This design was run with modified .lib files in place of the original ASAP7 PDK's. Gate delays, capacitances and power were changed (see the excerpt below), so these are not the results of the original ASAP7. The PDK's .lef, .gds and wire RC files are unchanged.

<file path="config.mk">
export PLATFORM = asap7
export DESIGN_NAME = tmds_decoder_flat
export DESIGN_NICKNAME = d
export VERILOG_FILES = /design/src/rtl/tmds_decoder_if.sv /design/src/rtl/tmds_decoder.sv /design/src/flat_wrapper.sv
export SDC_FILE = /design/constraint.sdc
export NUM_CORES = 1
export LEC_CHECK = 0
export BUFFER_PORTS_ARGS = -buffer_cell BUFx2_ASAP7_75t_R
export CAP_MARGIN = 20
export CORE_ASPECT_RATIO = 1.2
export CORE_MARGIN = 0.75
export CORE_UTILIZATION = 55
export CORNER = TC
export CTS_CLUSTER_DIAMETER = 15
export DETAILED_ROUTE_END_ITERATION = 8
export PLACE_DENSITY_LB_ADDON = 0.2
export SLEW_MARGIN = 20
export SYNTH_ARGS = -nofsm -noshare
export SYNTH_HDL_FRONTEND = slang
export SYNTH_SLANG_ARGS = --single-unit
export TC_NLDM_LIB_FILES = /design/modified/asap7sc7p5t_AO_RVT_TT_nldm_211120.lib /design/modified/asap7sc7p5t_INVBUF_RVT_TT_nldm_220122.lib /design/modified/asap7sc7p5t_OA_RVT_TT_nldm_211120.lib /design/modified/asap7sc7p5t_SIMPLE_RVT_TT_nldm_211120.lib /design/modified/asap7sc7p5t_SEQ_RVT_TT_nldm_220123.lib
</file>
<file path="constraint.sdc">
# times in ps, capacitances in fF
create_clock -name clk -period 293 [get_ports clk]
set_input_delay 29.3 -clock clk [delete_from_list [all_inputs] [get_ports clk]]
set_output_delay 29.3 -clock clk [all_outputs]
set_load 2 [all_outputs]
</file>
<file path="src/rtl/tmds_decoder_if.sv">
// Symbol input and decoded output bundle for tmds_decoder.
// With TMDS_DECODER_STATS_EN defined the bundle also carries lock_loss_count.
interface tmds_decoder_if;
  logic [9:0]  sym_in;
  logic        sym_valid;
  logic [7:0]  data_out;
  logic        c0;
  logic        c1;
  logic        de;
  logic        valid_out;
  logic        locked;
  logic [3:0]  offset;
`ifdef TMDS_DECODER_STATS_EN
  logic [15:0] lock_loss_count;

  modport master (
    output sym_in, sym_valid,
    input  data_out, c0, c1, de, valid_out, locked, offset, lock_loss_count
  );
  modport slave (
    input  sym_in, sym_valid,
    output data_out, c0, c1, de, valid_out, locked, offset, lock_loss_count
  );
`else
  modport master (
    output sym_in, sym_valid,
    input  data_out, c0, c1, de, valid_out, locked, offset
  );
  modport slave (
    input  sym_in, sym_valid,
    output data_out, c0, c1, de, valid_out, locked, offset
  );
`endif
endinterface

</file>
<file path="src/rtl/tmds_decoder.sv">
// TMDS channel decoder: word alignment search/lock plus 10b->8b decode.
// Optional macro TMDS_DECODER_STATS_EN adds a saturating lock_loss_count output.
module tmds_decoder #(
  parameter int unsigned LOCK_RUN = 64,
  parameter int unsigned WINDOW   = 2048
) (
  input  logic          clk,
  input  logic          rst,
  tmds_decoder_if.slave bus
);

  localparam int unsigned RUN_W = $clog2(LOCK_RUN + 1);
  localparam int unsigned WIN_W = $clog2(WINDOW + 1);

  localparam logic [0:0] ST_SEARCH = 1'b0;
  localparam logic [0:0] ST_LOCKED = 1'b1;

  localparam logic [9:0] TOK_00 = 10'b1101010100;
  localparam logic [9:0] TOK_01 = 10'b0010101011;
  localparam logic [9:0] TOK_10 = 10'b0101010100;
  localparam logic [9:0] TOK_11 = 10'b1010101011;

  logic [0:0]       state_q, state_d;
  logic [RUN_W-1:0] run_q, run_d;
  logic [WIN_W-1:0] win_q, win_d;
  logic [3:0]       offset_q, offset_d;
  logic             loss_event;

  logic [9:0]       prev_q;
  logic [19:0]      stream;
  logic [9:0]       aligned;
  logic             aligned_tok;

  logic             s1_valid_q;
  logic [9:0]       s1_word_q;

  logic [7:0]       t_byte;
  logic [7:0]       x_byte;
  logic [7:0]       dec_byte;

  logic [7:0]       data_q;
  logic             c0_q, c1_q, de_q, valid_q;

  // Rotation window over the current and previous symbol (bit 0 oldest).
  assign stream      = {bus.sym_in, prev_q};
  assign aligned     = 10'(stream >> offset_q);
  assign aligned_tok = (aligned == TOK_00) || (aligned == TOK_01) ||
                       (aligned == TOK_10) || (aligned == TOK_11);

  // Alignment FSM state and counters.
  always_ff @(posedge clk) begin
    if (rst) begin
      state_q  <= ST_SEARCH;
      run_q    <= '0;
      win_q    <= '0;
      offset_q <= '0;
      prev_q   <= '0;
    end else begin
      state_q  <= state_d;
      run_q    <= run_d;
      win_q    <= win_d;
      offset_q <= offset_d;
      if (bus.sym_valid) prev_q <= bus.sym_in;
    end
  end

  // Next-state: qualifying token run wins over window expiry on the same symbol.
  always_comb begin
    state_d    = state_q;
    run_d      = run_q;
    win_d      = win_q;
    offset_d   = offset_q;
    loss_event = 1'b0;
    if (bus.sym_valid) begin
      if (!aligned_tok)                     run_d = '0;
      else if (run_q != RUN_W'(LOCK_RUN))   run_d = run_q + 1'b1;
      win_d = win_q + 1'b1;
      if (run_d == RUN_W'(LOCK_RUN)) begin
        state_d = ST_LOCKED;
        win_d   = '0;
      end else if (win_d == WIN_W'(WINDOW)) begin
        loss_event = (state_q == ST_LOCKED);
        state_d    = ST_SEARCH;
        offset_d   = (offset_q == 4'd9) ? 4'd0 : offset_q + 4'd1;
        run_d      = '0;
        win_d      = '0;
      end
    end
  end

  // Stage 1: capture the aligned word.
  always_ff @(posedge clk) begin
    if (rst) begin
      s1_valid_q <= 1'b0;
      s1_word_q  <= '0;
    end else begin
      s1_valid_q <= bus.sym_valid;
      if (bus.sym_valid) s1_word_q <= aligned;
    end
  end

  // Data-period decode of the stage-1 word.
  always_comb begin
    t_byte   = s1_word_q[9] ? ~s1_word_q[7:0] : s1_word_q[7:0];
    x_byte   = t_byte ^ {t_byte[6:0], 1'b0};
    dec_byte = s1_word_q[8] ? x_byte : {~x_byte[7:1], t_byte[0]};
  end

  // Stage 2: registered outputs, updated only alongside valid_out.
  always_ff @(posedge clk) begin
    if (rst) begin
      valid_q <= 1'b0;
      data_q  <= '0;
      de_q    <= 1'b0;
      c0_q    <= 1'b0;
      c1_q    <= 1'b0;
    end else begin
      valid_q <= s1_valid_q;
      if (s1_valid_q) begin
        de_q <= 1'b0;
        case (s1_word_q)
          TOK_00:  {c1_q, c0_q} <= 2'b00;
          TOK_01:  {c1_q, c0_q} <= 2'b01;
          TOK_10:  {c1_q, c0_q} <= 2'b10;
          TOK_11:  {c1_q, c0_q} <= 2'b11;
          default: begin
            de_q   <= 1'b1;
            data_q <= dec_byte;
          end
        endcase
      end
    end
  end

  assign bus.data_out  = data_q;
  assign bus.c0        = c0_q;
  assign bus.c1        = c1_q;
  assign bus.de        = de_q;
  assign bus.valid_out = valid_q;
  assign bus.locked    = (state_q == ST_LOCKED);
  assign bus.offset    = offset_q;

`ifdef TMDS_DECODER_STATS_EN
  logic [15:0] loss_cnt_q;

  // Saturating count of LOCKED->SEARCH transitions.
  always_ff @(posedge clk) begin
    if (rst)                                  loss_cnt_q <= '0;
    else if (loss_event && loss_cnt_q != 16'hFFFF) loss_cnt_q <= loss_cnt_q + 16'd1;
  end

  assign bus.lock_loss_count = loss_cnt_q;
`else
  logic unused_loss;
  assign unused_loss = loss_event;
`endif

endmodule
</file>
<file path="src/flat_wrapper.sv">
// flat-port wrapper written by rule: the top's interface ports become plain ports
module tmds_decoder_flat 
#(
  parameter int unsigned LOCK_RUN = 64,
  parameter int unsigned WINDOW   = 2048
)
  (clk, rst, bus_sym_in, bus_sym_valid, bus_data_out, bus_c0, bus_c1, bus_de, bus_valid_out, bus_locked, bus_offset);
  tmds_decoder_if bus_i ();
  input  logic clk;
  input  logic rst;
  input wire logic [$bits(bus_i.sym_in)-1:0] bus_sym_in;
  input wire logic [$bits(bus_i.sym_valid)-1:0] bus_sym_valid;
  output wire logic [$bits(bus_i.data_out)-1:0] bus_data_out;
  output wire logic [$bits(bus_i.c0)-1:0] bus_c0;
  output wire logic [$bits(bus_i.c1)-1:0] bus_c1;
  output wire logic [$bits(bus_i.de)-1:0] bus_de;
  output wire logic [$bits(bus_i.valid_out)-1:0] bus_valid_out;
  output wire logic [$bits(bus_i.locked)-1:0] bus_locked;
  output wire logic [$bits(bus_i.offset)-1:0] bus_offset;
  assign bus_i.sym_in = bus_sym_in;
  assign bus_i.sym_valid = bus_sym_valid;
  assign bus_data_out = bus_i.data_out;
  assign bus_c0 = bus_i.c0;
  assign bus_c1 = bus_i.c1;
  assign bus_de = bus_i.de;
  assign bus_valid_out = bus_i.valid_out;
  assign bus_locked = bus_i.locked;
  assign bus_offset = bus_i.offset;
  tmds_decoder #(.LOCK_RUN(LOCK_RUN), .WINDOW(WINDOW)) u_core (.clk(clk), .rst(rst), .bus(bus_i));
endmodule
</file>
<file path="asap7_excerpts/config.mk">
# Excerpt of asap7/config.mk
# A value set with ?= is a default, which the design's own settings replace.
export DONT_USE_CELLS          = *x1p*_ASAP7* *xp*_ASAP7*
export DONT_USE_CELLS          += SDF* ICG*
export MIN_ROUTING_LAYER       ?= M2
export MIN_CLK_ROUTING_LAYER   ?= M4
export MAX_ROUTING_LAYER       ?= M7
</file>
<file path="asap7_excerpts/tech.lef">
# Excerpt of asap7/lef/asap7_tech_1x_201209.lef
LAYER M1
  TYPE ROUTING ;
  DIRECTION VERTICAL ;
  PITCH 0.036 ;
  WIDTH 0.018 ;
END M1
LAYER M2
  TYPE ROUTING ;
  DIRECTION HORIZONTAL ;
  WIDTH 0.018 ;
  PITCH 0.045 0.036 ;
END M2
LAYER M3
  TYPE ROUTING ;
  DIRECTION VERTICAL ;
  PITCH 0.036 ;
  WIDTH 0.018 ;
END M3
LAYER M4
  TYPE ROUTING ;
  DIRECTION HORIZONTAL ;
  PITCH 0.048 ;
  WIDTH 0.024 ;
END M4
LAYER M5
  TYPE ROUTING ;
  DIRECTION VERTICAL ;
  PITCH 0.048 ;
  WIDTH 0.024 ;
END M5
LAYER M6
  TYPE ROUTING ;
  DIRECTION HORIZONTAL ;
  PITCH 0.064 ;
  WIDTH 0.032 ;
END M6
LAYER M7
  TYPE ROUTING ;
  DIRECTION VERTICAL ;
  PITCH 0.064 ;
  WIDTH 0.032 ;
  TYPE ROUTING ;
  DIRECTION VERTICAL ;
END M7
# Excerpt of asap7/lef/asap7sc7p5t_28_R_1x_220121a.lef
SITE asap7sc7p5t
  CLASS CORE ;
  SIZE 0.054 BY 0.270 ;
END asap7sc7p5t
</file>
<file path="asap7_excerpts/setRC.tcl">
# Excerpt of asap7/setRC.tcl
# kohm/um and fF/um, for estimates until the routed wires are extracted.
set_layer_rc -layer M2 -resistance 4.62311E-02 -capacitance 1.84542E-01
set_layer_rc -layer M3 -resistance 3.63251E-02 -capacitance 1.53955E-01
set_layer_rc -layer M4 -resistance 2.03083E-02 -capacitance 1.89434E-01
set_layer_rc -layer M5 -resistance 1.93005E-02 -capacitance 1.71593E-01
set_layer_rc -layer M6 -resistance 1.18619E-02 -capacitance 1.76146E-01
set_layer_rc -layer M7 -resistance 1.25311E-02 -capacitance 1.47030E-01
set_wire_rc -signal -resistance 3.23151E-02 -capacitance 1.73323E-01
set_wire_rc -clock -resistance 5.13971E-02 -capacitance 1.44549E-01
</file>
<file path="asap7_excerpts/modified/cells.lib">
/* modified .lib (not the original values) */
/* Excerpt of the modified library that the flow read. Cells: for some kinds of gate, the type with
   the most total area after synthesis of the first run. Some cells of the worst setup path after
   layout of the first run are included. Some of that path's arcs have their delay table, with only
   the index points near the path's slews and loads. Where several tables fit an arc's edges, the
   slowest sets its delay; tables that set no delay on this path are left out. The other tables are
   samples, cut to their first index points. All files have the units and conditions of the first.
   Everything else is left out. */
/* /design/modified/asap7sc7p5t_AO_RVT_TT_nldm_211120.lib (modified) */
library (asap7sc7p5t_AO_RVT_TT_nldm_211120) {
  delay_model : table_lookup;
  capacitive_load_unit (1,ff);
  leakage_power_unit : "1pW";
  time_unit : "1ps";
  voltage_unit : "1V";
  input_threshold_pct_fall : 50;
  input_threshold_pct_rise : 50;
  nom_voltage : 0.7;
  output_threshold_pct_fall : 50;
  output_threshold_pct_rise : 50;
  slew_lower_threshold_pct_fall : 10;
  slew_lower_threshold_pct_rise : 10;
  slew_upper_threshold_pct_fall : 90;
  slew_upper_threshold_pct_rise : 90;
  lu_table_template (delay_template_7x7_x1) {
    variable_1 : input_net_transition;
    variable_2 : total_output_net_capacitance;
  }
  cell (AO21x1_ASAP7_75t_R) {
    area : 0.08748;
    leakage_power () {
      value : 179.573;
    }
    pin (Y) {
      direction : output;
      function : "(A1 * A2) + (B)";
      max_capacitance : 46.08;
    }
    pin (A1) {
      direction : input;
      capacitance : 0.656109;
      rise_capacitance : 0.656109;
      fall_capacitance : 0.646025;
    }
    pin (A2) {
      direction : input;
      capacitance : 0.672624;
      rise_capacitance : 0.672624;
      fall_capacitance : 0.67214;
    }
    pin (B) {
      direction : input;
      capacitance : 0.67347;
      rise_capacitance : 0.666122;
      fall_capacitance : 0.67347;
    }
  }
  cell (AO221x1_ASAP7_75t_R) {
    area : 0.1458;
    pin (Y) {
      direction : output;
      function : "(A1 * A2) + (B1 * B2) + (C)";
      max_capacitance : 46.08;
      timing () {
        related_pin : "B2";
        timing_sense : positive_unate;
        timing_type : combinational;
        when : "(A1 * !A2 * B1 * !C)";
        cell_rise (delay_template_7x7_x1) {
          index_1 ("20, 40");
          index_2 ("0.72, 1.44");
          values ( \
            "16.5346, 18.8848", \
            "19.0092, 21.4129" \
          );
        }
      }
    }
    pin (A1) {
      direction : input;
      capacitance : 0.556854;
      rise_capacitance : 0.548607;
      fall_capacitance : 0.556854;
    }
    pin (A2) {
      direction : input;
      capacitance : 0.516375;
      rise_capacitance : 0.513763;
      fall_capacitance : 0.516375;
    }
    pin (B1) {
      direction : input;
      capacitance : 0.611046;
      rise_capacitance : 0.610821;
      fall_capacitance : 0.611046;
    }
    pin (B2) {
      direction : input;
      capacitance : 0.572246;
      rise_capacitance : 0.572246;
      fall_capacitance : 0.565698;
    }
    pin (C) {
      direction : input;
      capacitance : 0.568356;
      rise_capacitance : 0.560797;
      fall_capacitance : 0.568356;
    }
  }
}
/* /design/modified/asap7sc7p5t_INVBUF_RVT_TT_nldm_220122.lib (modified) */
library (asap7sc7p5t_INVBUF_RVT_TT_nldm_211120) {
  lu_table_template (delay_template_7x7_x1) {
    variable_1 : input_net_transition;
    variable_2 : total_output_net_capacitance;
  }
  cell (BUFx2_ASAP7_75t_R) {
    area : 0.0729;
    leakage_power () {
      value : 218.282;
    }
    pin (Y) {
      direction : output;
      function : "A";
      max_capacitance : 92.16;
    }
    pin (A) {
      direction : input;
      capacitance : 0.534279;
      rise_capacitance : 0.534279;
      fall_capacitance : 0.53423;
    }
  }
  cell (BUFx6f_ASAP7_75t_R) {
    area : 0.1458;
    pin (Y) {
      direction : output;
      function : "A";
      max_capacitance : 184.32;
      timing () {
        related_pin : "A";
        timing_sense : positive_unate;
        timing_type : combinational;
        cell_rise (delay_template_7x7_x1) {
          index_1 ("10, 20, 40");
          index_2 ("5.76, 11.52, 23.04");
          values ( \
            "12.9971, 15.9355, 21.4187", \
            "15.2712, 18.1974, 23.6757", \
            "18.7616, 21.72, 27.2256" \
          );
        }
      }
    }
    pin (A) {
      direction : input;
      capacitance : 1.20287;
      rise_capacitance : 1.20169;
      fall_capacitance : 1.20287;
    }
  }
  cell (INVx1_ASAP7_75t_R) {
    area : 0.04374;
    leakage_power () {
      value : 75.715;
    }
    pin (Y) {
      direction : output;
      function : "!A";
      max_capacitance : 46.08;
      timing () {
        related_pin : "A";
        timing_sense : negative_unate;
        timing_type : combinational;
        cell_rise (delay_template_7x7_x1) {
          index_1 ("5, 10");
          index_2 ("0.72, 1.44");
          values ( \
            "4.62779, 6.59364", \
            "5.82857, 7.78265" \
          );
        }
      }
    }
    pin (A) {
      direction : input;
      capacitance : 0.576533;
      rise_capacitance : 0.576533;
      fall_capacitance : 0.576272;
    }
  }
}
/* /design/modified/asap7sc7p5t_OA_RVT_TT_nldm_211120.lib (modified) */
library (asap7sc7p5t_OA_RVT_TT_nldm_211120) {
  lu_table_template (delay_template_7x7_x1) {
    variable_1 : input_net_transition;
    variable_2 : total_output_net_capacitance;
  }
  power_lut_template (power_template_7x7_x1) {
    variable_1 : input_transition_time;
    variable_2 : total_output_net_capacitance;
  }
  cell (OA211x2_ASAP7_75t_R) {
    area : 0.11664;
    leakage_power () {
      value : 229.747;
    }
    pin (Y) {
      direction : output;
      function : "(A1 * B * C) + (A2 * B * C)";
      max_capacitance : 92.16;
      internal_power () {
        related_pin : "C";
        when : "(!A1 * A2 * B)";
        rise_power (power_template_7x7_x1) {
          index_1 ("5, 10");
          index_2 ("1.44, 2.88, 5.76");
          values ( \
            "0.280975, 0.290204, 0.301996", \
            "0.278032, 0.287469, 0.300071" \
          );
        }
      }
    }
    pin (A1) {
      direction : input;
      capacitance : 0.492973;
      rise_capacitance : 0.487954;
      fall_capacitance : 0.492973;
    }
    pin (A2) {
      direction : input;
      capacitance : 0.522077;
      rise_capacitance : 0.521818;
      fall_capacitance : 0.522077;
    }
    pin (B) {
      direction : input;
      capacitance : 0.39775;
      rise_capacitance : 0.39775;
      fall_capacitance : 0.391424;
    }
    pin (C) {
      direction : input;
      capacitance : 0.408499;
      rise_capacitance : 0.408499;
      fall_capacitance : 0.399815;
    }
  }
  cell (OA21x2_ASAP7_75t_R) {
    area : 0.10206;
    pin (Y) {
      direction : output;
      function : "(A1 * B) + (A2 * B)";
      max_capacitance : 92.16;
      timing () {
        related_pin : "A2";
        timing_sense : positive_unate;
        timing_type : combinational;
        cell_fall (delay_template_7x7_x1) {
          index_1 ("10, 20, 40");
          index_2 ("1.44, 2.88, 5.76");
          values ( \
            "19.0857, 21.7187, 26.0704", \
            "21.4802, 24.1122, 28.475", \
            "26.0543, 28.7016, 33.0828" \
          );
        }
      }
    }
    pin (A1) {
      direction : input;
      capacitance : 0.560231;
      rise_capacitance : 0.552616;
      fall_capacitance : 0.560231;
    }
    pin (A2) {
      direction : input;
      capacitance : 0.59074;
      rise_capacitance : 0.589763;
      fall_capacitance : 0.59074;
    }
    pin (B) {
      direction : input;
      capacitance : 0.578381;
      rise_capacitance : 0.578381;
      fall_capacitance : 0.570762;
    }
  }
}
/* /design/modified/asap7sc7p5t_SIMPLE_RVT_TT_nldm_211120.lib (modified) */
library (asap7sc7p5t_SIMPLE_RVT_TT_nldm_211120) {
  lu_table_template (delay_template_7x7_x1) {
    variable_1 : input_net_transition;
    variable_2 : total_output_net_capacitance;
  }
  power_lut_template (power_template_7x7_x1) {
    variable_1 : input_transition_time;
    variable_2 : total_output_net_capacitance;
  }
  cell (AND2x2_ASAP7_75t_R) {
    area : 0.08748;
    leakage_power () {
      value : 167.76;
    }
    pin (Y) {
      direction : output;
      function : "(A * B)";
      max_capacitance : 92.16;
    }
    pin (A) {
      direction : input;
      capacitance : 0.550992;
      rise_capacitance : 0.550992;
      fall_capacitance : 0.535917;
    }
    pin (B) {
      direction : input;
      capacitance : 0.600007;
      rise_capacitance : 0.599668;
      fall_capacitance : 0.600007;
    }
  }
  cell (AND5x1_ASAP7_75t_R) {
    area : 0.11664;
    pin (Y) {
      direction : output;
      function : "(A * B * C * D * E)";
      max_capacitance : 368.64;
      timing () {
        related_pin : "A";
        timing_sense : positive_unate;
        timing_type : combinational;
        cell_rise (delay_template_7x7_x1) {
          index_1 ("10, 20");
          index_2 ("5.76, 11.52");
          values ( \
            "40.4452, 57.3783", \
            "42.1068, 59.0638" \
          );
        }
      }
    }
    pin (A) {
      direction : input;
      capacitance : 0.587618;
      rise_capacitance : 0.585439;
      fall_capacitance : 0.587618;
    }
    pin (B) {
      direction : input;
      capacitance : 0.533135;
      rise_capacitance : 0.533135;
      fall_capacitance : 0.520957;
    }
    pin (C) {
      direction : input;
      capacitance : 0.532077;
      rise_capacitance : 0.532077;
      fall_capacitance : 0.51857;
    }
    pin (D) {
      direction : input;
      capacitance : 0.533717;
      rise_capacitance : 0.533717;
      fall_capacitance : 0.519004;
    }
    pin (E) {
      direction : input;
      capacitance : 0.575727;
      rise_capacitance : 0.575727;
      fall_capacitance : 0.559871;
    }
  }
  cell (NAND2x1_ASAP7_75t_R) {
    area : 0.08748;
    leakage_power () {
      value : 78.4625;
    }
    pin (Y) {
      direction : output;
      function : "(!A) + (!B)";
      max_capacitance : 46.08;
      internal_power () {
        related_pin : "B";
        rise_power (power_template_7x7_x1) {
          index_1 ("5, 10, 20");
          index_2 ("0.72, 1.44");
          values ( \
            "0.207468, 0.215721", \
            "0.199306, 0.205772", \
            "0.191231, 0.196151" \
          );
        }
      }
    }
    pin (A) {
      direction : input;
      capacitance : 1.34665;
      rise_capacitance : 1.34665;
      fall_capacitance : 1.2974;
    }
    pin (B) {
      direction : input;
      capacitance : 1.34685;
      rise_capacitance : 1.34483;
      fall_capacitance : 1.34685;
    }
  }
  cell (NAND2x2_ASAP7_75t_R) {
    area : 0.1458;
    pin (Y) {
      direction : output;
      function : "(!A) + (!B)";
      max_capacitance : 92.16;
      timing () {
        related_pin : "A";
        timing_sense : negative_unate;
        timing_type : combinational;
        cell_fall (delay_template_7x7_x1) {
          index_1 ("5, 10, 20");
          index_2 ("1.44, 2.88");
          values ( \
            "5.43285, 6.97689", \
            "6.39409, 7.95474", \
            "7.68252, 9.51504" \
          );
        }
      }
    }
    pin (A) {
      direction : input;
      capacitance : 2.61399;
      rise_capacitance : 2.61399;
      fall_capacitance : 2.51265;
    }
    pin (B) {
      direction : input;
      capacitance : 2.77375;
      rise_capacitance : 2.77187;
      fall_capacitance : 2.77375;
    }
  }
  cell (NOR2x1_ASAP7_75t_R) {
    area : 0.08748;
    leakage_power () {
      value : 83.7041;
    }
    pin (Y) {
      direction : output;
      function : "(!A * !B)";
      max_capacitance : 46.08;
      timing () {
        related_pin : "A";
        timing_sense : negative_unate;
        timing_type : combinational;
        cell_rise (delay_template_7x7_x1) {
          index_1 ("10, 20, 40");
          index_2 ("1.44, 2.88");
          values ( \
            "13.0921, 18.4357", \
            "15.6948, 21.067", \
            "19.3757, 25.7098" \
          );
        }
      }
    }
    pin (A) {
      direction : input;
      capacitance : 0.931265;
      rise_capacitance : 0.896281;
      fall_capacitance : 0.931265;
    }
    pin (B) {
      direction : input;
      capacitance : 0.945977;
      rise_capacitance : 0.945977;
      fall_capacitance : 0.94368;
    }
  }
  cell (OR3x1_ASAP7_75t_R) {
    area : 0.08748;
    leakage_power () {
      value : 82.9807;
    }
    pin (Y) {
      direction : output;
      function : "(A) + (B) + (C)";
      max_capacitance : 46.08;
    }
    pin (A) {
      direction : input;
      capacitance : 0.751216;
      rise_capacitance : 0.751216;
      fall_capacitance : 0.748553;
    }
    pin (B) {
      direction : input;
      capacitance : 0.702389;
      rise_capacitance : 0.688014;
      fall_capacitance : 0.702389;
    }
    pin (C) {
      direction : input;
      capacitance : 0.702752;
      rise_capacitance : 0.687036;
      fall_capacitance : 0.702752;
    }
  }
  cell (OR4x1_ASAP7_75t_R) {
    area : 0.10206;
    pin (Y) {
      direction : output;
      function : "(A) + (B) + (C) + (D)";
      max_capacitance : 46.08;
      timing () {
        related_pin : "B";
        timing_sense : positive_unate;
        timing_type : combinational;
        cell_fall (delay_template_7x7_x1) {
          index_1 ("5, 10, 20");
          index_2 ("2.88, 5.76");
          values ( \
            "37.3654, 46.5227", \
            "38.2042, 47.3646", \
            "40.0048, 49.1724" \
          );
        }
      }
    }
    pin (A) {
      direction : input;
      capacitance : 0.757142;
      rise_capacitance : 0.757142;
      fall_capacitance : 0.752472;
    }
    pin (B) {
      direction : input;
      capacitance : 0.700856;
      rise_capacitance : 0.687164;
      fall_capacitance : 0.700856;
    }
    pin (C) {
      direction : input;
      capacitance : 0.695677;
      rise_capacitance : 0.682027;
      fall_capacitance : 0.695677;
    }
    pin (D) {
      direction : input;
      capacitance : 0.720385;
      rise_capacitance : 0.704586;
      fall_capacitance : 0.720385;
    }
  }
  cell (XNOR2x2_ASAP7_75t_R) {
    area : 0.16038;
    leakage_power () {
      value : 364.267;
    }
    pin (Y) {
      direction : output;
      function : "(A * B) + (!A * !B)";
      max_capacitance : 92.16;
      timing () {
        related_pin : "A";
        timing_sense : positive_unate;
        timing_type : combinational;
        when : "B";
        cell_rise (delay_template_7x7_x1) {
          index_1 ("5, 10, 20");
          index_2 ("1.44, 2.88");
          values ( \
            "16.0878, 18.8028", \
            "16.936, 19.6507", \
            "18.5876, 21.2933" \
          );
        }
      }
    }
    pin (A) {
      direction : input;
      capacitance : 1.00183;
      rise_capacitance : 0.997445;
      fall_capacitance : 1.00183;
    }
    pin (B) {
      direction : input;
      capacitance : 0.968558;
      rise_capacitance : 0.968558;
      fall_capacitance : 0.860843;
    }
  }
}
/* /design/modified/asap7sc7p5t_SEQ_RVT_TT_nldm_220123.lib (modified) */
library (asap7sc7p5t_SEQ_RVT_TT_nldm_220123) {
  lu_table_template (delay_template_7x7) {
    variable_1 : input_net_transition;
    variable_2 : total_output_net_capacitance;
  }
  power_lut_template (passive_power_template_7x1) {
    variable_1 : input_transition_time;
  }
  cell (DFFHQNx1_ASAP7_75t_R) {
    area : 0.2916;
    leakage_power () {
      value : 277.982;
    }
    pin (QN) {
      direction : output;
      function : "IQN";
      max_capacitance : 46.08;
      timing () {
        related_pin : "CLK";
        timing_sense : non_unate;
        timing_type : rising_edge;
        cell_rise (delay_template_7x7) {
          index_1 ("10, 20");
          index_2 ("0.72, 1.44, 2.88");
          values ( \
            "42.2918, 46.536, 53.4422", \
            "45.1266, 49.372, 56.2773" \
          );
        }
      }
    }
    pin (CLK) {
      direction : input;
      capacitance : 0.517462;
      rise_capacitance : 0.517169;
      fall_capacitance : 0.517462;
      internal_power () {
        when : "(!D * !QN)";
        fall_power (passive_power_template_7x1) {
          index_1 ("5, 10");
          values ( \
            "0.602529, 0.598925" \
          );
        }
      }
    }
    pin (D) {
      direction : input;
      capacitance : 0.609116;
      rise_capacitance : 0.609116;
      fall_capacitance : 0.60572;
    }
    ff (IQN,IQNN) {
      clocked_on : "CLK";
      next_state : "!D";
    }
  }
}
</file>
# results with the modified .lib
Word-level counts from Yosys, hierarchy flattened --
Cells that the tools add are included.
Cells by class: add/subtract/negate cells 3, equality and inequality tests 12, shift operators 1, muxes and demuxes 15, bitwise operators 5, reductions and logical operators 16
Operators by type and width (number):
- $eq A10 B10 Y1 const B | 4
- $mux W7 | 5
- $mux W12 | 2
- $eq A10 B8 Y1 const B | 2
- $eq A10 B9 Y1 const B | 2
- $shr A20 B4 Y10 | 1
- $mux W8 | 2
- $add A12 B1 Y12 const B | 1
- $eq A12 B12 Y1 const B | 1
- $not A8 Y8 | 1
- $reduce_and A2 Y1 | 4
- $reduce_or A2 Y1 | 4
- $xor A8 B8 Y8 | 1
- $add A7 B1 Y7 const B | 1
- $eq A7 B7 Y1 const B | 1
- $ne A7 B7 Y1 const B | 1
- $not A7 Y7 | 1
- $reduce_bool A2 Y1 | 3
- $add A4 B1 Y4 const B | 1
- $eq A4 B4 Y1 const B | 1
- $mux W4 | 1
- $pmux W1 S2 | 2
- $reduce_or A4 Y1 | 1
- $logic_or A1 B1 Y1 | 3
- other kinds (3) | 6
Word-level totals: flip-flop bits (word level) 57

Depth between registers and ports, before layout --
Gate-level depths: netlist of the first run.
depth after elaboration 10, depth in mapped cells 12, mapped depth without buffers 9

Worst setup path before layout of the first run --
OpenSTA, ideal clock, no wires.
path type register to register, start point register u_core.offset_q[3] (netlist: u_core.bus.offset[3]), end point register u_core.win_q[4], arrival time 272.7 ps, data required time 277.5 ps, setup slack 4.8 ps, stages on the path, launching flop included 11, path buffers 2, cell sequence DFFHQNx1 BUFx2 NOR2x1 AO32x1 OR3x1 OA211x2 AND3x1 AO22x1 AOI21x1 BUFx2 AND3x1
Between the ends: cells in the longest elaborated chain, start to end 9
RTL lines:
- start: declaration | line tmds_decoder.sv:26 | logic [3:0] offset_q, offset_d;
- start signal: assignment | line tmds_decoder.sv:62 | offset_q <= offset_d;
- $shr A20 B4 Y10 * | line tmds_decoder.sv:46 | assign aligned = 10'(stream >> offset_q);
- $eq A10 B10 Y1 or $eq A10 B8 Y1 (tied branches) | line tmds_decoder.sv:47 | assign aligned_tok = (aligned == TOK_00) || (aligned == TOK_01) ||
- $logic_or A1 B1 Y1 (2 in a row) | line tmds_decoder.sv:47
- $logic_or A1 B1 Y1 * | line tmds_decoder.sv:48 | (aligned == TOK_10) || (aligned == TOK_11);
- $mux W7 * | line tmds_decoder.sv:75 | if (!aligned_tok) run_d = '0;
- $mux W7 * | line tmds_decoder.sv:74 | if (bus.sym_valid) begin
- $eq A7 B7 Y1 * | line tmds_decoder.sv:78 | if (run_d == RUN_W'(LOCK_RUN)) begin
- $mux W12 * | line tmds_decoder.sv:78
- end signal: assignment | line tmds_decoder.sv:61 | win_q <= win_d;
- end: declaration | line tmds_decoder.sv:25 | logic [WIN_W-1:0] win_q, win_d;
Every way passes the cells marked *; elsewhere a longest branch is shown, timed or not. The select of a mux whose other input is x is not followed. A chain may end at the register's enable or synchronous reset.

Worst setup path after layout of the first run --
start point register u_core.offset_q[1] (netlist: u_core.bus.offset[1]), end point register u_core.run_q[6]
Between the ends: cells in the longest elaborated chain, start to end 9
RTL lines:
- $shr A20 B4 Y10 * | line tmds_decoder.sv:46
- $eq A10 B10 Y1 or $eq A10 B8 Y1 (tied branches) | line tmds_decoder.sv:47
- $logic_or A1 B1 Y1 (2 in a row) | line tmds_decoder.sv:47
- $logic_or A1 B1 Y1 * | line tmds_decoder.sv:48
- $mux W7 * | line tmds_decoder.sv:75
- $mux W7 * | line tmds_decoder.sv:74
- $eq A7 B7 Y1 or $mux W7 (tied branches) | line tmds_decoder.sv:78, tmds_decoder.sv:81
- $mux W7 * | line tmds_decoder.sv:78
- end signal: assignment | line tmds_decoder.sv:60 | run_q <= run_d;
- end: declaration | line tmds_decoder.sv:24 | logic [RUN_W-1:0] run_q, run_d;
Marked as above.

The excerpt's cells in the synthesized netlist of the first run --
Instances and area:
- DFFHQNx1 | number 57, area 16.621 µm²
- OA211x2 | number 40, area 4.666 µm²
- NAND2x1 | number 48, area 4.199 µm²
- AND2x2 | number 32, area 2.799 µm²
- XNOR2x2 | number 14, area 2.245 µm²
- INVx1 | number 48, area 2.100 µm²
- OR3x1 | number 24, area 2.100 µm²
- BUFx2 | number 25, area 1.822 µm²
- AO21x1 | number 17, area 1.487 µm²
- OA21x2 | number 14, area 1.429 µm²
- NOR2x1 | number 15, area 1.312 µm²
- OR4x1 | number 8, area 0.816 µm²
- AO221x1 | number 4, area 0.583 µm²
- BUFx6f | number 2, area 0.292 µm²
- AND5x1 | number 2, area 0.233 µm²
- NAND2x2 | number 1, area 0.146 µm²
- other types (18) | number 98, area 11.810 µm²
- all cells | number 449, area 54.660 µm²

Cell delays on the worst setup path of the routed design of the first run --
With extracted wires. A load is pins plus wire; the timer also models wire resistance, so a delay can differ from the table's value at that load.
Start of the path: path type register to register, launch clock arrival 42.1 ps
Arc by arc:
- DFFHQNx1 | pins CLK->QN, edge in and out rise->rise, wire delay to the input 0.0 ps, input slew 15.2 ps, output load 0.65 fF, cell delay 43.3 ps, output arrival 85.5 ps
- BUFx3 | pins A->Y, edge in and out rise->rise, wire delay to the input 0.0 ps, input slew 14.6 ps, output load 7.51 fF, cell delay 18.8 ps, output arrival 104.3 ps
- BUFx6f | pins A->Y, edge in and out rise->rise, wire delay to the input 0.4 ps, input slew 18.6 ps, output load 8.27 fF, cell delay 15.4 ps, output arrival 120.1 ps
- NAND2x2 | pins A->Y, edge in and out rise->fall, wire delay to the input 2.4 ps, input slew 14.2 ps, output load 1.01 fF, cell delay 6.4 ps, output arrival 128.9 ps
- OA211x2 | pins B->Y, edge in and out fall->fall, wire delay to the input 0.0 ps, input slew 6.3 ps, output load 1.89 fF, cell delay 27.9 ps, output arrival 156.8 ps
- OA21x2 | pins A2->Y, edge in and out fall->fall, wire delay to the input 0.3 ps, input slew 13.2 ps, output load 0.90 fF, cell delay 18.8 ps, output arrival 176.0 ps
- OR4x1 | pins B->Y, edge in and out fall->fall, wire delay to the input 0.1 ps, input slew 7.1 ps, output load 3.00 fF, cell delay 37.9 ps, output arrival 214.0 ps
- NOR2x1 | pins A->Y, edge in and out fall->rise, wire delay to the input 0.5 ps, input slew 25.3 ps, output load 1.47 fF, cell delay 16.8 ps, output arrival 231.2 ps
- AND5x1 | pins A->Y, edge in and out rise->rise, wire delay to the input 0.1 ps, input slew 18.0 ps, output load 2.07 fF, cell delay 30.8 ps, output arrival 262.2 ps
- OA21x2 | pins A2->Y, edge in and out rise->rise, wire delay to the input 0.3 ps, input slew 20.0 ps, output load 6.84 fF, cell delay 28.0 ps, output arrival 290.5 ps
- AO221x1 | pins B2->Y, edge in and out rise->rise, wire delay to the input 0.2 ps, input slew 27.8 ps, output load 0.72 fF, cell delay 17.5 ps, output arrival 308.2 ps
- AND2x2 | pins B->Y, edge in and out rise->rise, wire delay to the input 0.1 ps, input slew 8.9 ps, output load 0.75 fF, cell delay 13.6 ps, output arrival 321.9 ps
At the end point: arrival time 321.9 ps, data required time 324.3 ps, setup slack 2.4 ps

# results with the modified .lib
==> results of run 1 <==
-- cell families (layout without fill, tap and decap cells) --
group / count (synthesis) / in the layout
and+or+nand+nor: 166 / 166
AOI/OAI and AO/OA: 126 / 126
buffers and inverters: 83 / 138
DFF: 57 / 57
xor gates and xnor gates: 17 / 17
-- per-stage QoR --
stage                     utilization, %  setup slack (ps)
after floorplan                        -             4.789
after global placement             61.03            -3.873
after detailed placement           61.03            -6.834
after CTS                          62.96            0.5607
after global routing               63.63            -5.060
final                              63.63             2.373
-- worst paths after layout --
kind                                         to  slack [ps]  depth (start not counted)
setup / recovery   u_core.run_q[6]$_SDFFE_PP0P_           2                         11
hold / removal    u_core.prev_q[9]$_SDFFE_PP0P_          10                          2
setup reg to reg   u_core.run_q[6]$_SDFFE_PP0P_           2                         11
hold reg to reg      u_core.bus.c1$_SDFFE_PP0P_          52                          2
-- state kept, by name (all words and copies together), names as in the netlist, 4 cells and up --
signal and count:
u_core.win_q 12, u_core.run_q 7, u_core.s1_word_q 10, u_core.bus.offset 4
u_core.prev_q 10, u_core.bus.data_out 8
-- repair_timing --
action,4_1_cts,5_1_grt
gates cloned,0,1
hold buffers,0,0
setup buffers,3,3
resized for setup,0,6
pin swaps,5,13
endpoints found under the setup margin,11,23
-- metal layers --
metal  routed length (microns)  up-vias  GRT usage, %
M7                           0        -             0
M6                           0        0             0
M5                          25        0         3.055
M1                           -     1670             -
M4                          80       31         2.609
M3                         557      221         22.58
M2                         375     2193         20.70
-- power groups by stage --
| stage | clock network [mW] | registers (mW) | logic (mW) |
|---|---|---|---|
| floorplan | 0 | 0.270 | 0.0847 |
| global placement | 0 | 0.271 | 0.101 |
| detailed placement | 0 | 0.271 | 0.101 |
| CTS | 0.180 | 0.264 | 0.103 |
| global route | 0.189 | 0.264 | 0.109 |
| finish | 0.178 | 0.263 | 0.104 |
-- layout make-up --
cell class / instances / area (sq um) / area share [%]
Multi-Input combinational cell: 309 / 33.15 / 53.18
Timing Repair Buffer: 72 / 6.444 / 10.34
Inverter: 50 / 2.216 / 3.555
Tap cell: 80 / 2.333 / 3.742
Clock inverter: 5 / 0.4228 / 0.6782
Clock buffer: 11 / 1.152 / 1.848
Sequential cell: 57 / 16.62 / 26.66
-- cells in the final DEF, fill, tap and decap left out, types with 3 or more instances in the layout --
cell / n
AOI211x1: 8
DFFHQNx1: 57
INVx3: 3
BUFx6f: 7
INVx1: 48
AO221x1: 3
OR2x2: 6
AO21x1: 17
OR4x1: 8
BUFx2: 30
AO32x1: 9
XNOR2x2: 14
XOR2x2: 3
NAND2x1: 47
OA211x2: 40
AND3x1: 19
BUFx4: 9
OA21x2: 14
AO22x1: 4
OAI21x1: 13
AND4x1: 8
NOR2x1: 15
AOI21x1: 8
OR3x1: 24
AND2x2: 31
BUFx3: 34
==> impl_metrics.py, run 1 <==
metrics = {
    "clocking": {
        "cts_num_sinks": 57,
        "root_buffer": "BUFx4",
        "cts-htree-levels": 3,
        "clock_latency_ps": 43,
        "cts_tree": "built",
        "clkTransAtPathRegs_ps": 16,
        "cts_buffer_depth": 2,
        "numCtsBuffers": 9,
    },
    "min_path": {
        "min_from": "bus_sym_in[9]",
        "hold_class": "in2reg",
    },
    "finish": {
        "drive_above_1_share_pct": 41.47,
        "layout.nets": 512,
        "post_layout_nonfiller_instances": 584,
        "diodes": 0,
        "fin_area_sq_um": 62.34,
        "fillCellCount": 538,
        "area_growth_pct": 14.06,
    },
    "routing": {
        "vias": 4115,
        "first_pass_iters": 4,
        "drcViolationCount": 0,
        "drt_iter0_drc": 85,
        "wl_per_cell_microns": 1.779,
        "drt-vias-per-instance": 7.046,
        "ant_nets": 0,
        "wl_microns": 1039,
    },
    "die": {
        "io_pins": 30,
        "die_w_microns": 10.60,
        "fp.dieH_microns": 12.42,
        "initial_core_util_pct": 55.79,
        "fp.dieArea_sq_um": 131.7,
        "fp-row-count": 40,
        "coreArea_sq_um": 97.98,
    },
    "logic_synthesis": {
        "synth_comb_area_leader": "compound AO/OA/AOI/OAI gates",
        "synth.area.top_cells": "DFFHQNx1, OA211x2, NAND2x1",
        "yosysTopAreaCellShare_pct": 30.41,
        "synth_area_per_cell_sq_um": 0.1217,
        "yosys_warnings": 1,
        "netlist_instances": 449,
        "ys_types": 34,
        "synth_nets": 462,
        "async_flop_share_pct": 0,
        "ys_seq_area_share_pct": 30.41,
        "synthFlopType": "DFFHQNx1",
        "synthAdderAreaFrac_pct": 0,
        "ys_seq_elements": 57,
        "synth-xor-area-share_pct": 4.988,
        "syn_area_sq_um": 54.66,
        "synthSimpleGateAreaFrac_pct": 27.53,
        "synth_most_common_cell": "DFFHQNx1",
        "post-synth-top-area-cell": "DFFHQNx1",
        "synth_compound_area_share_pct": 27.87,
        "ys_top_cells_by_count": "DFFHQNx1, INVx1, NAND2x1",
    },
    "timing": {
        "whs_ps": 9.668,
        "hold_viol_final": 0,
        "rsz0062_at_grt": "true",
        "max_freq_mhz": 3441,
        "fin_crit_ps": 290.6,
        "tns_ps": 0,
        "slew_viol_final": 0,
        "relSlewSlack_pct": 67.69,
        "tightest_slew_ps": 103.4,
        "min_period_over_period_pct": 99.19,
        "finalClockSkew_ps": 3.310,
        "setup_violations": 0,
    },
    "power": {
        "switching_power_mw": 0.1518,
        "clock_power_share_pct": 32.6,
        "irDropWorstVdd_v": 0.003071,
        "intPower_mw": 0.3939,
        "seq_power_share_pct": 48.3,
        "pwr-share-comb_pct": 19.1,
        "swShare_pct": 27.81,
        "power.total_mw": 0.5458,
        "leakage_nw": 78.76,
        "power_density_mw_per_mm2": 8754,
    },
    "global_route": {
        "grt_pass1_wl_microns": 1696,
        "grt_overflow_total": 0,
        "grt_pass1_vias": 3840,
        "grt_usage_pct": 10.11,
        "grt_max_degree": 24,
    },
    "worst_setup_path": {
        "endpoint_kind": "flop",
        "cp_slowest_stage_delay_ps": 43,
        "critPathBufInv": 2,
        "critPathMostFrequentCell": "OA21x2",
        "crit_type": "reg2reg",
        "critPathSlowestCell": "DFFHQNx1",
        "cp-start-kind": "flop",
        "crit_required_ps": 324,
        "path_delay_family": "simple AND/OR/NAND/NOR gates",
        "crit_fanout": 8,
        "worstPathArrival_ps": 322,
        "cp_cell_sequence": "BUFx3 -> BUFx6f -> NAND2x2 -> OA211x2 -> OA21x2 -> OR4x1 -> NOR2x1 -> AND5x1 -> OA21x2 -> AO221x1 -> AND2x2",
        "cp-startpoint": "u_core.bus.offset[1]$_SDFFE_PP0P_",
        "worstReg2RegStart": "u_core.bus.offset[1]$_SDFFE_PP0P_",
    },
    "placed_design": {
        "dp_hpwl_microns": 785,
        "dpl_cell_area_sq_um": 59.79,
        "globalplace.congestion": 0.5389,
        "dp.cells": 561,
        "port_buffers": 29,
    },
    "flow_run": {
        "maxCapViolCount": 0,
    },
    "outcome": {
        "outcome": "finished, final reports clean",
    },
}
(Power assumes the default switching activity.)
==> run 2, diff against run 1 <==
- GPL_TIMING_DRIVEN: not set -> 0
# results with the modified .lib
==> run 2 against run 1 <==
- clock-buffer cell count up 1
- critical endpoint unchanged
- largest cell class unchanged
- via count up 2.3%
- sequential share of layout area up 0.50 points
==> impl_metrics.py, run 2 (synthesized netlist as in run 1, its figures left out) <==
metrics = {
    "finish": {
        "diodes": 0,
        "top_register": "u_core.win_q",
        "largest_reg_flops": 12,
        "largestRegisters": "u_core.win_q: 12 flops, u_core.prev_q: 10 flops, u_core.s1_word_q: 10 flops",
        "layout_common_cells": "DFFHQNx1, INVx1, BUFx2, NAND2x1, OA211x2",
        "layout.nets": 506,
        "drive_above_1_share_pct": 40.40,
        "fillCellCount": 537,
        "utilization_pct": 62.47,
        "fin_area_sq_um": 61.21,
        "area_growth_pct": 11.98,
        "seq_area_sq_um": 16.62,
        "multi_input_area_sq_um": 33.10,
        "final_common_cell": "DFFHQNx1",
    },
    "worst_setup_path": {
        "critPathMostFrequentCell": "OA21x2",
        "cp_cell_sequence": "BUFx6f -> BUFx4f -> OA21x2 -> OA211x2 -> OR4x1 -> NOR2x1 -> AND5x1 -> OA21x2 -> AO221x1 -> AND2x2",
        "cp-start-kind": "flop",
        "crit_required_ps": 325,
        "cp_slowest_stage_delay_ps": 45,
        "crit_type": "reg2reg",
        "endpoint_kind": "flop",
        "critPathSlowestCell": "DFFHQNx1",
        "worstPathArrival_ps": 320,
        "crit_fanout": 10,
    },
    "clocking": {
        "cts_num_sinks": 57,
        "postCtsHoldBufs": 0,
        "cts-htree-levels": 3,
        "clock_latency_ps": 42,
        "clkTransAtPathRegs_ps": 15,
        "cts_tree": "built",
        "root_buffer": "BUFx4",
        "numCtsBuffers": 9,
        "cts_buffer_depth": 2,
    },
    "routing": {
        "drcViolationCount": 0,
        "wl_per_cell_microns": 1.934,
        "drt-vias-per-instance": 7.318,
        "vias": 4208,
        "wl_microns": 1112,
        "drt_iter0_drc": 133,
        "ant_nets": 0,
        "first_pass_iters": 2,
    },
    "min_path": {
        "hold_class": "in2reg",
    },
    "power": {
        "clock_power_share_pct": 30.2,
        "irDropWorstVdd_v": 0.003134,
        "leakage_nw": 74.82,
        "swShare_pct": 26.42,
        "power.total_mw": 0.5245,
        "seq_power_share_pct": 50.4,
        "pwr-share-comb_pct": 19.4,
        "switching_power_mw": 0.1386,
        "intPower_mw": 0.3859,
        "power_density_mw_per_mm2": 8569,
    },
    "die": {
        "io_pins": 30,
        "fp-row-count": 40,
        "fp.dieArea_sq_um": 131.7,
        "coreArea_sq_um": 97.98,
        "fp.dieH_microns": 12.42,
        "initial_core_util_pct": 55.79,
        "die_w_microns": 10.60,
    },
    "timing": {
        "fin_crit_ps": 289.0,
        "relSlewSlack_pct": 85.25,
        "setup_violations": 0,
        "whs_ps": 11.38,
        "slew_viol_final": 0,
        "hold_viol_final": 0,
        "rsz0062_at_grt": "true",
        "tightest_slew_ps": 47.21,
        "min_period_over_period_pct": 98.63,
        "max_freq_mhz": 3460,
        "finalClockSkew_ps": 2.785,
    },
    "flow_run": {
        "maxCapViolCount": 0,
    },
    "global_route": {
        "grt_pass1_vias": 3926,
        "grt_pass1_wl_microns": 1792,
        "grt_overflow_total": 0,
        "grt_usage_pct": 10.83,
        "grt_max_degree": 11,
    },
    "placed_design": {
        "dpl_cell_area_sq_um": 58.96,
        "port_buffers": 27,
        "dp_hpwl_microns": 833.3,
        "globalplace.congestion": 0.5620,
    },
    "outcome": {
        "outcome": "finished, final reports clean",
    },
}
-- run 2: critical path, delay by kind of cell (launching register included) --
kind / cells / cell delay (ps)
and+or+nand+nor: 4 / 99
AOI/OAI and AO/OA: 4 / 95
DFF: 1 / 45
buffers and inverters: 2 / 33
-- run 2: path summary, 6_finish.rpt --
| check | to | slack (ps) | depth (start not counted) | startpoint |
|---|---|---|---|---|
| min reg2reg | u_core.bus.c1$_SDFFE_PP0P_ | 52 | 2 | u_core.bus.c1$_SDFFE_PP0P_ |
| max reg2reg | u_core.run_q[6]$_SDFFE_PP0P_ | 4 | 10 | u_core.bus.offset[1]$_SDFFE_PP0P_ |
| min | u_core.prev_q[6]$_SDFFE_PP0P_ | 11 | 2 | bus_sym_in[6] |
| max | u_core.run_q[6]$_SDFFE_PP0P_ | 4 | 10 | u_core.bus.offset[1]$_SDFFE_PP0P_ |
-- run 2: power groups by stage --
stage	clock network, mW	registers (mW)	logic [mW]
detailed placement	0	0.271	0.0998
global route	0.169	0.265	0.106
global placement	0	0.271	0.0991
floorplan	0	0.270	0.0847
CTS	0.160	0.264	0.100
finish	0.158	0.264	0.102
-- run 2: layout make-up --
cell class	instances	share of cell area, %
buffer	32	4.979
clock buffer	12	1.929
clock inverter	1	0.1191
inverter	50	3.621
multi-input combinational	309	54.07
sequential	57	27.16
tap	80	3.811
timing repair buffer	34	4.312
-- run 2: metal layers --
layer / wire (microns) / global-route usage (%) / up-vias
M5: 32 / 3.151 / 0
M2: 374 / 22.14 / 2221
M1: - / - / 1655
M3: 591 / 23.94 / 288
M4: 114 / 3.230 / 44
M7: 0 / 0 / -
M6: 0 / 0 / 0
-- run 2: timing repair --
| item | 4_1_cts | 5_1_grt |
|---|---|---|
| setup endpoints to repair | 19 | 19 |
| pin swaps | 1 | 12 |
| gates resized for setup | 3 | 14 |
| gates cloned | 0 | 1 |
| setup buffers | 2 | 4 |
| hold endpoints to repair | 0 | 0 |
-- run 2: per-stage QoR --
stage / worst slack (ps) / std cells / setup TNS (ps)
final: 4.016 / 575 / 0
after global routing: -0.6903 / 575 / -1.195
after CTS: 0.2109 / 570 / 0
after detailed placement: -24.03 / 556 / -278.5
after global placement: -20.63 / 556 / -250.9
after floorplan: 4.789 / 449 / 0
==> run 3, diff against run 2 <==
- clock period: 293 -> 250 ps (I/O delays scaled with it)
# results with the modified .lib
==> run 3 against run 2 <==
- the flow now finishes with violations (setup timing)
- setup slack worse by 43 ps
- hold slack got worse by 5.4 ps
- maximum frequency grew 0.12%
- largest power group unchanged
- cell area is 1.9% higher
- sequential power is 17% higher
- sequential share of layout area decreased by 0.49 points
- sequential cell count unchanged
- non-clock buffer count grew 6
- die area unchanged
==> impl_metrics.py, run 3 (synthesized netlist as in run 1, its figures left out) <==
metrics = {
    "worst_setup_path": {
        "cp-endpoint": "u_core.run_q[0]$_SDFFE_PP0P_",
        "cp-startpoint": "u_core.bus.offset[1]$_SDFFE_PP0P_",
        "worstReg2RegStart": "u_core.bus.offset[1]$_SDFFE_PP0P_",
        "worstPathArrival_ps": 321,
        "cp-start-kind": "flop",
        "reg2reg_to": "u_core.run_q[0]$_SDFFE_PP0P_",
        "r2r_cells": 10,
        "endpoint_kind": "flop",
        "crit_type": "reg2reg",
        "crit_required_ps": 282,
        "crit_fanout": 10,
        "rrSetupSlack_ps": -39,
    },
    "timing": {
        "finalWorstSetupSlack_ps": -38.65,
        "min_period_over_period_pct": 115.5,
        "whs_ps": 5.997,
        "rsz0062_at_grt": "true",
        "max_freq_mhz": 3464,
        "hold_viol_final": 0,
        "slew_viol_final": 0,
        "relSlewSlack_pct": 82.13,
        "tightest_slew_ps": 57.18,
        "setup_violations": 24,
        "fin_crit_ps": 288.6,
        "finalClockSkew_ps": 3.425,
    },
    "die": {
        "io_pins": 30,
        "coreArea_sq_um": 97.98,
        "die_w_microns": 10.60,
        "fp.dieArea_sq_um": 131.7,
        "fp.dieH_microns": 12.42,
        "fp-row-count": 40,
        "initial_core_util_pct": 55.79,
    },
    "finish": {
        "final_common_cell": "DFFHQNx1",
        "layout_common_cells": "DFFHQNx1, INVx1, BUFx2, NAND2x1, OA211x2",
        "drive_above_1_share_pct": 41.87,
        "diodes": 0,
        "fillCellCount": 546,
        "layout.nets": 512,
        "post_layout_nonfiller_instances": 584,
        "area_growth_pct": 14.14,
        "largest_reg_flops": 12,
        "top_register": "u_core.win_q",
        "largestRegisters": "u_core.win_q: 12 flops, u_core.prev_q: 10 flops, u_core.s1_word_q: 10 flops",
    },
    "global_route": {
        "grt_usage_pct": 10.92,
        "grt_max_degree": 11,
        "grt_overflow_total": 0,
        "grt_pass1_wl_microns": 1792,
        "grt_pass1_vias": 3845,
    },
    "power": {
        "leakage_nw": 78.29,
        "irDropWorstVdd_v": 0.003603,
        "power_density_mw_per_mm2": 10310,
    },
    "placed_design": {
        "port_buffers": 27,
        "dp.cells": 556,
        "place_ws_ps": -49.11,
        "dp_hpwl_microns": 835.4,
        "globalplace.congestion": 0.5529,
    },
    "clocking": {
        "clkTransAtPathRegs_ps": 17,
        "cts_num_sinks": 57,
        "cts_buffer_depth": 2,
        "root_buffer": "BUFx4",
        "cts-htree-levels": 3,
        "numCtsBuffers": 9,
        "clock_latency_ps": 43,
        "cts_tree": "built",
    },
    "routing": {
        "wl_microns": 1130,
        "ant_nets": 0,
        "vias": 4205,
        "drcViolationCount": 0,
        "first_pass_iters": 4,
        "drt_iter0_drc": 97,
        "drt-vias-per-instance": 7.200,
        "wl_per_cell_microns": 1.935,
    },
    "min_path": {
        "hold_class": "in2reg",
    },
    "flow_run": {
        "maxCapViolCount": 0,
    },
    "outcome": {
        "failed_checks": "setup timing",
        "outcome": "complete, but fails checks",
    },
}
run 3: worst min path at each step:
stage / from / to / cells past startpoint
final: bus_sym_in[9] / u_core.prev_q[9]$_SDFFE_PP0P_ / 2
after global routing: bus_sym_in[9] / u_core.prev_q[9]$_SDFFE_PP0P_ / 2
after CTS: bus_sym_in[6] / u_core.prev_q[6]$_SDFFE_PP0P_ / 2
after detailed placement: bus_sym_in[6] / u_core.prev_q[6]$_SDFFE_PP0P_ / 2
after global placement: u_core.bus.c1$_SDFFE_PP0P_ / u_core.bus.c1$_SDFFE_PP0P_ / 2
after floorplan: bus_sym_in[0] / u_core.prev_q[0]$_SDFFE_PP0P_ / 1
run 3: what timing repair did:
item / 4_1_cts / 5_1_grt
cloned: 2 / 0
setup buffers: 7 / 5
resized for setup: 9 / 5
hold buffers: 0 / 0
setup endpoints to repair: 26 / 32
pin swaps: 13 / 10
run 3: critical path, cell delays in order (launching register included):
cell	delay [ps]
DFFHQNx1	46
BUFx6f	17
BUFx4f	17
OA21x2	23
OA211x2	25
OR4x1	38
NOR2x1	15
AND5x1	31
NOR2x1	11
OR5x1	41
NAND2x1	9
run 3: area by class of cell:
class                      instances  area [sq um]  area share (%)
multi-input combinational        309         33.26           53.31
sequential                        57         16.64           26.67
timing repair buffer              41         3.237           5.188
buffer                            31         3.091           4.954
tap                               80         2.333           3.739
inverter                          50         2.231           3.576
clock buffer                      12         1.225           1.963
clock inverter                     4        0.3791          0.6076
run 3: routing by layer:
metal / track usage, % / vias up / wire [microns]
M5: 3.023 / 0 / 30
M7: 0 / - / 0
M6: 0 / 0 / 0
M1: - / 1670 / -
M4: 2.826 / 37 / 101
M2: 22.62 / 2247 / 404
M3: 24.34 / 251 / 594
run 3: power by group:
part / leakage [nW] / switching (mW) / internal, mW
Clock: 2.95 / 0.115 / 0.0977
Sequential: 15.4 / 0.0104 / 0.298
Combinational: 59.9 / 0.0540 / 0.0684
Total: 78.3 / 0.179 / 0.464
run 3: stage by stage:
step | total power, mW | setup TNS (ps) | instance area [sq um] | util [%]
2_1_floorplan | 0.4160 | -440.7 | 54.98 | -
3_3_place_gp | 0.4342 | -963.6 | 59.28 | 60.51
3_5_place_dp | 0.4351 | -935.2 | 59.28 | 60.51
4_1_cts | 0.6429 | -751.1 | 61.70 | 62.98
5_1_grt | 0.6589 | -950.3 | 62.39 | 63.68
6_report | 0.6432 | -787.9 | 62.39 | 63.68
